$ cat config.mk
export PLATFORM = asap7
export DESIGN_NAME = instr_fetch_issue
export DESIGN_NICKNAME = d
export VERILOG_FILES = /design/src/rtl/instr_fetch_issue.sv
export SDC_FILE = /design/constraint.sdc
export NUM_CORES = 1
export LEC_CHECK = 0
export BUFFER_PORTS_ARGS = -buffer_cell BUFx2_ASAP7_75t_R
export CORE_MARGIN = 0.75
export CORE_UTILIZATION = 50
export CORNER = BC
export DETAILED_ROUTE_END_ITERATION = 6
export GPL_ROUTABILITY_DRIVEN = 0
export HOLD_SLACK_MARGIN = 15.0
export PLACE_DENSITY = 0.78
export SLEW_MARGIN = 0
export SYNTH_ARGS = -nofsm -noshare
export SYNTH_HDL_FRONTEND = slang
export SYNTH_SLANG_ARGS = --single-unit
$ cat constraint.sdc
# times in ps, capacitances in fF
create_clock -name clk -period 320 [get_ports clk]
set_input_delay 48 -clock clk [delete_from_list [all_inputs] [get_ports clk]]
set_output_delay 48 -clock clk [all_outputs]
set_load 10 [all_outputs]
$ cat src/rtl/instr_fetch_issue.sv
// Fetch-and-issue front end: walks the PC through instruction memory, latches
// each word into IR and presents its decoded fields downstream until accepted.
module instr_fetch_issue #(
  parameter int                ADDR_W   = 8,
  parameter logic [ADDR_W-1:0] RESET_PC = '0,
  parameter int                TIMEOUT  = 16
) (
  input  logic              clk,
  input  logic              rst,
  input  logic              start,
  output logic              imem_req,
  output logic [ADDR_W-1:0] imem_addr,
  input  logic              imem_valid,
  input  logic [15:0]       imem_rdata,
  output logic              issue_valid,
  input  logic              issue_ready,
  output logic [2:0]        opcode,
  output logic [2:0]        rd,
  output logic [2:0]        rs1,
  output logic [2:0]        rs2,
  output logic [ADDR_W-1:0] pc,
  output logic              busy,
  output logic              halted,
  output logic              fetch_err,
  output logic [15:0]       instr_count
);

  localparam int              CNT_W    = (TIMEOUT > 1) ? $clog2(TIMEOUT) : 1;
  localparam logic [CNT_W-1:0] CNT_LAST = CNT_W'(TIMEOUT - 1);

  typedef enum logic [1:0] {
    S_IDLE,
    S_FETCH,
    S_ISSUE,
    S_HALT
  } state_t;

  state_t            state, state_nxt;
  logic [ADDR_W-1:0] pc_q, pc_nxt;
  logic [15:0]       ir_q, ir_nxt;
  logic [CNT_W-1:0]  cnt_q, cnt_nxt;
  logic              err_q, err_nxt;
  logic [15:0]       count_q, count_nxt;
  logic              req_q, vld_q, busy_q, halted_q;

  function automatic logic [15:0] sat_inc16(input logic [15:0] v);
    return (v == 16'hFFFF) ? v : v + 16'd1;
  endfunction

  function automatic logic is_halt(input logic [15:0] w);
    return (w[3:0] == 4'hF);
  endfunction

  always_comb begin
    state_nxt = state;
    pc_nxt    = pc_q;
    ir_nxt    = ir_q;
    cnt_nxt   = cnt_q;
    err_nxt   = err_q;
    count_nxt = count_q;
    case (state)
      S_IDLE: begin
        if (start) begin
          state_nxt = S_FETCH;
          cnt_nxt   = '0;
        end
      end
      S_FETCH: begin
        // A word arriving on the timeout cycle takes priority over the error.
        if (imem_valid) begin
          ir_nxt    = imem_rdata;
          pc_nxt    = pc_q + ADDR_W'(1);
          state_nxt = is_halt(imem_rdata) ? S_HALT : S_ISSUE;
        end else if (cnt_q == CNT_LAST) begin
          state_nxt = S_HALT;
          err_nxt   = 1'b1;
        end else begin
          cnt_nxt = cnt_q + CNT_W'(1);
        end
      end
      S_ISSUE: begin
        if (issue_ready) begin
          state_nxt = S_FETCH;
          cnt_nxt   = '0;
          count_nxt = sat_inc16(count_q);
        end
      end
      S_HALT: begin
        state_nxt = S_HALT;
      end
      default: begin
        state_nxt = S_IDLE;
      end
    endcase
  end

  // State register; handshake/status flags registered from the next state.
  always_ff @(posedge clk or posedge rst) begin
    if (rst) begin
      state    <= S_IDLE;
      pc_q     <= RESET_PC;
      ir_q     <= '0;
      cnt_q    <= '0;
      err_q    <= 1'b0;
      count_q  <= '0;
      req_q    <= 1'b0;
      vld_q    <= 1'b0;
      busy_q   <= 1'b0;
      halted_q <= 1'b0;
    end else begin
      state    <= state_nxt;
      pc_q     <= pc_nxt;
      ir_q     <= ir_nxt;
      cnt_q    <= cnt_nxt;
      err_q    <= err_nxt;
      count_q  <= count_nxt;
      req_q    <= (state_nxt == S_FETCH);
      vld_q    <= (state_nxt == S_ISSUE);
      busy_q   <= (state_nxt == S_FETCH) || (state_nxt == S_ISSUE);
      halted_q <= (state_nxt == S_HALT);
    end
  end

  assign imem_req    = req_q;
  assign imem_addr   = pc_q;
  assign pc          = pc_q;
  assign issue_valid = vld_q;
  assign opcode      = ir_q[15:13];
  assign rd          = ir_q[12:10];
  assign rs1         = ir_q[9:7];
  assign rs2         = ir_q[6:4];
  assign busy        = busy_q;
  assign halted      = halted_q;
  assign fetch_err   = err_q;
  assign instr_count = count_q;

endmodule

==> qor.txt, run 1 <==
Status = completed
Final slew viol count = 0
Highest-count cells in the layout ignoring fill and taps = BUFx2 (74), INVx1 (56), DFFASRHQNx1 (47), TIEHIx1 (47), OA21x2 (17)
Type of the worst setup path = reg2reg
Total of flip-flops plus latches after synthesis = 47
Max-cap violations = 0
Post-CTS Setup Repair Bufs = 0
Area added between synthesis and finish = 23.79%
Sum of net half-perimeters after detailed placement = 463.3 um
Die Span X = 9.888 um
Number of nets in the layout = 369
Total Die Area = 97.77 sq um
Net switching share of the total power = 52.00%
Maximum clock skew at final layout = 4.034 ps
Depth of the CTS H-tree = 2
Ratio of routed vias to standard cells = 5.858
IR drop worst, VDD = 5.784 mV
Instance count of the mapped netlist = 241
Via count of the first global-routing pass = 2364
Worst setup slack after layout = 92.67 ps
Gates resized, CTS repair = 0
Number of DRC violations after detailed routing = 0
Vias after detailed routing = 2396
Leakage power total = 21.51 nW
Number of buffers added by the clock tree synthesis step = 5
Netlist cell types = 33
Final design instance area without fill = 43.55 sq um
Final critical-path required period = 227.3 ps
Clk Latency, worst-skew pair = 41 ps
Total Routing Usage GR = 7.817%
TritonCTS clock tree = built
Critical path endpoint category = flip-flop
Pre-antenna DRT Iters = 3
Count of pins on the block boundary = 70
Combined area of all synthesized cells = 35.18 sq um
Clock root buffer = BUFx2
Routed len/inst = 1.435 um
Starting Density = 51.89%
Mean Syn Cell Area = 0.1460 sq um
Final setup fails = 0
Fraction of final layout cells sized beyond drive strength 1 = 33.52%
Fmax = 4399 MHz
Share of the yosys chip area belonging to registers = 50.64%
Most common cell after layout, fill and taps aside = BUFx2
Int Pwr = 0.6673 mW
Area after DPL = 42.75 sq um
Required time of the critical path = 348 ps
Initial drt markers = 45
Register share of total power = 32.9%
Power dissipated by switching net loads = 0.7230 mW
Std-Cell Rows = 30
Hold/Removal Path Class = in2reg
Worst rel slew slack = 60.55%
# hold bufs at CTS = 0
Area of the placeable core = 67.80 sq um
Arr. time, crit path = 255 ps
Count of nets left with antenna violations after detail routing = 0
Share of total power in the clock network = 8.8%
CP max FO = 15
Post-Route WL = 587 um
Maximum number of pins on one net before global-route repair = 48
Clock slew at reported path FFs = 31 ps
Num Clock Sinks = 47
Max Buffers Root-to-Sink = 2
Element type at the critical path start = flip-flop
Setup TNS Final = 0 ps
Setup repair after global routing missed its margin = no
Residual overflow from global routing = 0
Antenna Diode Count = 0
Portion of the clock cycle consumed by the worst path in the final layout = 71.04%
Proportion of power drawn by combinational gates = 58.3%
Final hold violation count = 0
Count of synthesis-stage warnings from yosys = 1
Port Buffers = 69
Total power density per cell area = 31930 mW/mm^2
Final worst hold slack = 17.59 ps
Wire length of the first global-routing pass = 1007 um
Slew @ Worst Pin = 126.2 ps
Height of the chip = 9.888 um
Setup WS pre-CTS = 100.6 ps
-- worst max-delay path, stage by stage, from the launching register on --
cell         delay [ps]
DFFASRHQNx1          71
INVx4                14
OR3x1                56
BUFx3                39
NAND2x1              12
OA21x2               17
-- synthesized netlist by cell type --
library cell | instances | share of area [%]
AOI22x1 | 2 | 0.83
INVx4 | 1 | 0.25
OR5x1 | 7 | 2.3
AND5x1 | 2 | 0.66
BUFx4f | 1 | 0.33
BUFx2 | 12 | 2.5
AO31x2 | 1 | 0.66
INVx2 | 1 | 0.17
AND3x1 | 7 | 1.7
AND4x1 | 7 | 2.0
AO221x1 | 1 | 0.41
OA21x2 | 17 | 4.9
INVx1 | 56 | 7.0
AND2x2 | 5 | 1.2
OR2x2 | 4 | 0.99
AO21x1 | 2 | 0.50
NAND2x1 | 15 | 3.7
TIEHIx1 | 1 | 0.12
AO32x1 | 1 | 0.33
OAI22x1 | 1 | 0.41
BUFx6f | 1 | 0.41
OR4x2 | 1 | 0.33
BUFx3 | 3 | 0.75
XNOR2x1 | 10 | 5.0
NAND3x2 | 1 | 0.83
AO211x2 | 1 | 0.66
NOR2x1 | 6 | 1.5
DFFASRHQNx1 | 47 | 51
OR4x1 | 8 | 2.3
XNOR2x2 | 6 | 2.7
AOI21x1 | 1 | 0.33
OAI21x1 | 5 | 1.7
OR3x1 | 7 | 1.7
-- through the flow --
step	power [mW]	utilization, %	instances
after detailed placement	1.278	63.05	401
after floorplan	1.153	-	287
final	1.390	64.24	409
after CTS	1.397	64.24	409
after global placement	1.271	63.05	401
after global routing	1.433	64.24	409
-- worst paths after layout --
kind / from / endpoint / slack, ps / depth (start not counted)
max: state[1] / ir_q[11] / 93 / 5
max in group asynchronous: rst / imem_addr[1] / 251 / 3
min reg2reg: fetch_err / fetch_err / 38 / 1
min in group asynchronous: rst / ir_q[9] / 29 / 3
max reg2reg: state[1] / ir_q[11] / 93 / 5
min: imem_rdata[4] / ir_q[4] / 18 / 2
-- power groups by stage --
stage	clock network, mW	logic [mW]	registers, mW
after floorplan	0	0.711	0.441
after global placement	0	0.807	0.464
after detailed placement	0	0.814	0.464
after CTS	0.125	0.814	0.458
after global routing	0.130	0.838	0.465
final	0.123	0.810	0.458
-- logic make-up after synthesis --
kind of cell    synth area share, %
flops                         50.64
buf+inv                       11.36
compound gates                10.73
other cells                  0.1243
xor+xnor                      7.708
simple gates                  19.44
-- sequential cells by signal (all words and copies together), names as in the netlist --
register     count
fetch_err        1
imem_req         1
ir_q            12
halted           1
imem_addr        8
instr_count     16
state            2
issue_valid      1
busy             1
cnt_q            4
-- final cells by class --
type                    instances  area, sq um
clock inverters                 1      0.08748
fillers                       376        24.25
well taps                      60        1.750
inverters                      58        2.595
clock buffers                   7       0.7144
multi-input cells             118        13.33
repair buffers                 71        5.205
tie cells                      47        2.056
flip-flops and latches         47        17.82
-- per-layer routing --
layer,vias to the layer above,global-route usage (%),wire length (um)
M7,-,0,0
M6,0,0,0
M5,0,3.198,32
M4,41,3.020,61
M3,170,15.11,283
M2,1271,17.27,210
M1,914,-,-
Note: power is estimated with default switching activity, not from simulation.
==> run 2: changes to the inputs <==
--- a/config.mk
+++ b/config.mk
@@ -5,6 +5,7 @@
 export SDC_FILE = /design/constraint.sdc
 export NUM_CORES = 1
 export LEC_CHECK = 0
+export ABC_AREA = 1
 export BUFFER_PORTS_ARGS = -buffer_cell BUFx2_ASAP7_75t_R
 export CORE_MARGIN = 0.75
 export CORE_UTILIZATION = 50
@@ -12,7 +13,7 @@
 export DETAILED_ROUTE_END_ITERATION = 6
 export GPL_ROUTABILITY_DRIVEN = 0
 export HOLD_SLACK_MARGIN = 15.0
-export PLACE_DENSITY = 0.78
+export PLACE_DENSITY = 0.8
 export SLEW_MARGIN = 0
 export SYNTH_ARGS = -nofsm -noshare
 export SYNTH_HDL_FRONTEND = slang
==> constraint.sdc (replaced) <==
# times in ps, capacitances in fF
create_clock -name clk -period 190 [get_ports clk]
set_input_delay 28.5 -clock clk [delete_from_list [all_inputs] [get_ports clk]]
set_output_delay 28.5 -clock clk [all_outputs]
set_load 10 [all_outputs]
==> qor.txt, run 2 <==
Initial drt markers = 59
Startpoint of the worst register-to-register path = instr_count[0]
Combined area of all synthesized cells = 38.64 sq um
Critical path launch point = instr_count[0]
Register area = 17.82 sq um
Setup TNS Final = 0 ps
Maximum cell stage delay along the critical path = 57 ps
M4 WL = 54 um
Worst setup slack after layout = 8.097 ps
Total Routing Usage GR = 7.981%
Leakage power total = 24.41 nW
Max-cap violations = 0
Arr. time, crit path = 210 ps
Proportion of synthesized flip-flops having asynchronous set or reset = 100.0%
Most common cell after layout, fill and taps aside = BUFx2
Total Die Area = 105.9 sq um
Count of synthesis-stage warnings from yosys = 1
Setup WS pre-CTS = 4.930 ps
Number of filler cells placed in the layout = 422
Critical path endpoint category = flip-flop
Number of DRC violations after detailed routing = 0
Share of the yosys chip area belonging to registers = 46.11%
Starting Density = 51.12%
Maximum number of pins on one net before global-route repair = 48
Num Clock Sinks = 47
Status = completed
Int Pwr = 0.9797 mW
Post-synth top cells = INVx1 (51), DFFASRHQNx1 (47), NOR2x1 (29), NAND2x1 (26), AND3x1 (18)
Worst rel slew slack = 64.82%
Total power density per cell area = 42940 mW/mm^2
Sum of net half-perimeters after detailed placement = 530.8 um
Routed len/inst = 1.380 um
Count of nets left with antenna violations after detail routing = 0
Power dissipated by switching net loads = 1.150 mW
TritonCTS clock tree = built
Ranking of synthesized cells by area = DFFASRHQNx1 (46%), NOR2x1 (6.6%), NAND2x1 (5.9%)
Clock root buffer = BUFx2
Buf+Inv Stages, Crit Path = 1
Required time of the critical path = 218 ps
Mean Syn Cell Area = 0.1390 sq um
Gates resized, CTS repair = 0
Utilization of the core after routing = 65.63%
Number of buffers added by the clock tree synthesis step = 5
Net switching share of the total power = 54.00%
Final slew viol count = 0
Clock slew at reported path FFs = 31 ps
Total of flip-flops plus latches after synthesis = 47
Total M3 wirelength after detailed routing = 348 um
Delay-heaviest family, CP = simple AND/OR/NAND/NOR gates
Height of the chip = 10.29 um
Detailed-routing wirelength on M2 = 235 um
Area of the placeable core = 75.58 sq um
Top cell type by total area after synthesis = DFFASRHQNx1
Clk Latency, worst-skew pair = 41 ps
Number of nets in the layout = 437
Most used DFF post-synth = DFFASRHQNx1
Port Buffers = 69
Ratio of routed vias to standard cells = 5.609
Count of pins on the block boundary = 70
Residual overflow from global routing = 0
Highest-count cells in the layout ignoring fill and taps = BUFx2 (90), INVx1 (51), DFFASRHQNx1 (47), TIEHIx1 (47), NOR2x1 (28)
Largest register FFs = 16
Capturing point of the worst reg2reg path = instr_count[11]
IR drop worst, VDD = 8.916 mV
Setup repair after global routing missed its margin = no
Type of the worst setup path = reg2reg
Antenna Diode Count = 0
Via count of the first global-routing pass = 2654
Wire length of the first global-routing pass = 1121 um
Most numerous cell in the Yosys netlist = INVx1
Worst reg2reg path depth = 7
Proportion of power drawn by combinational gates = 64.6%
Maximum clock skew at final layout = 3.678 ps
Instance count of the mapped netlist = 278
Multi-input combinational cell area = 17.19 sq um
Final hold violation count = 0
Depth of the CTS H-tree = 2
Fmax = 5497 MHz
Worst reg-to-reg setup slack = 8 ps
Netlist cell types = 28
Area added between synthesis and finish = 28.38%
Vias after detailed routing = 2698
Sequence of cells on the critical path = NOR2x2 > NAND2x2 > NOR3x1 > AOI21x1 > BUFx3 > OAI21x1 > NAND2x1
Std-Cell Rows = 32
Pre-antenna DRT Iters = 3
Hold/Removal Path Class = in2async
CP max FO = 9
Max Buffers Root-to-Sink = 2
Total power = 2.130 mW
Levels on crit path = 7
Share of the synthesized area in the top cell type = 46.11%
Final critical-path required period = 181.9 ps
Slew @ Worst Pin = 112.6 ps
Element type at the critical path start = flip-flop
Termination of the worst setup path = instr_count[11]
Die Span X = 10.29 um
Post-Route WL = 664 um
Register share of total power = 27.4%
Portion of the clock cycle consumed by the worst path in the final layout = 95.74%
Share of total power in the clock network = 8.0%
Final setup fails = 0
Slowest stage cell on the critical path = DFFASRHQNx1
Fraction of final layout cells sized beyond drive strength 1 = 35.49%
## run 2: cell count changes after synthesis, moves of 11 or more
cell	change
NOR2x1	+23
OA21x2	-15
AO21x1	+13
XOR2x2	+12
AND3x1	+11
NAND2x1	+11
## run 2: stage by stage
step / hold slack (ps) / cells / area (sq um)
final: 12.51 / 481 / 49.60
after global routing: 15.14 / 481 / 49.60
after CTS: 15.40 / 478 / 49.38
after detailed placement: 37.03 / 457 / 47.78
after global placement: 37.28 / 457 / 47.78
after floorplan: 35.90 / 324 / 40.74
## run 2: worst min-delay path, cell delays in order
cell	delay [ps]
BUFx2	10
INVx1	5
BUFx3	41
## run 2: kinds of logic (layout without fill, tap and decap cells)
family	Yosys count	in the layout	synth area share, %
XOR/XNOR	13	13	5.434
other	1	47	0.1132
flip-flops	47	47	46.11
AO/OA/AOI/OAI	43	43	11.85
buffers and inverters	69	162	9.434
AND/OR/NAND/NOR	105	105	27.06
## run 2: timing repair
| action | in CTS | in global routing |
|---|---|---|
| hold endpoints to repair | 12 | 4 |
| setup endpoints to repair | 1 | 0 |
| setup buffers | 1 | 0 |
| hold buffers | 12 | 3 |
## run 2: how the worst min path moves through the flow
stage / endpoint / slack (ps) / cells past startpoint
after global placement: fetch_err / 37 / 1
final: instr_count[3] / 13 / 3
after detailed placement: fetch_err / 37 / 1
after global routing: ir_q[6] / 15 / 4
after floorplan: fetch_err / 36 / 1
after CTS: ir_q[13] / 15 / 3
## run 2: power by group through the flow
stage	logic, mW	registers (mW)	clock network (mW)
6_report	1.38	0.584	0.170
5_1_grt	1.42	0.591	0.183
4_1_cts	1.38	0.584	0.175
3_5_place_dp	1.36	0.602	0
3_3_place_gp	1.35	0.600	0
2_1_floorplan	1.11	0.610	0
## run 2: final cells by class
type                       count  share of cell area [%]
tie                           47                   4.145
sequential                    47                   35.92
timing repair buffer          99                   15.23
inverter                      55                   5.115
multi-input combinational    161                   34.66
clock buffer                   6                  0.8818
clock inverter                 2                  0.2939
tap                           64                   3.762
## run 2: routing by layer
layer	share of wire [%]	up-vias	global-route usage, %
M7	0	-	0
M3	52	146	17.10
M2	35	1437	16.57
M6	0	0	0
M5	3.9	0	2.695
M4	8.1	50	2.434
M1	-	1065	-
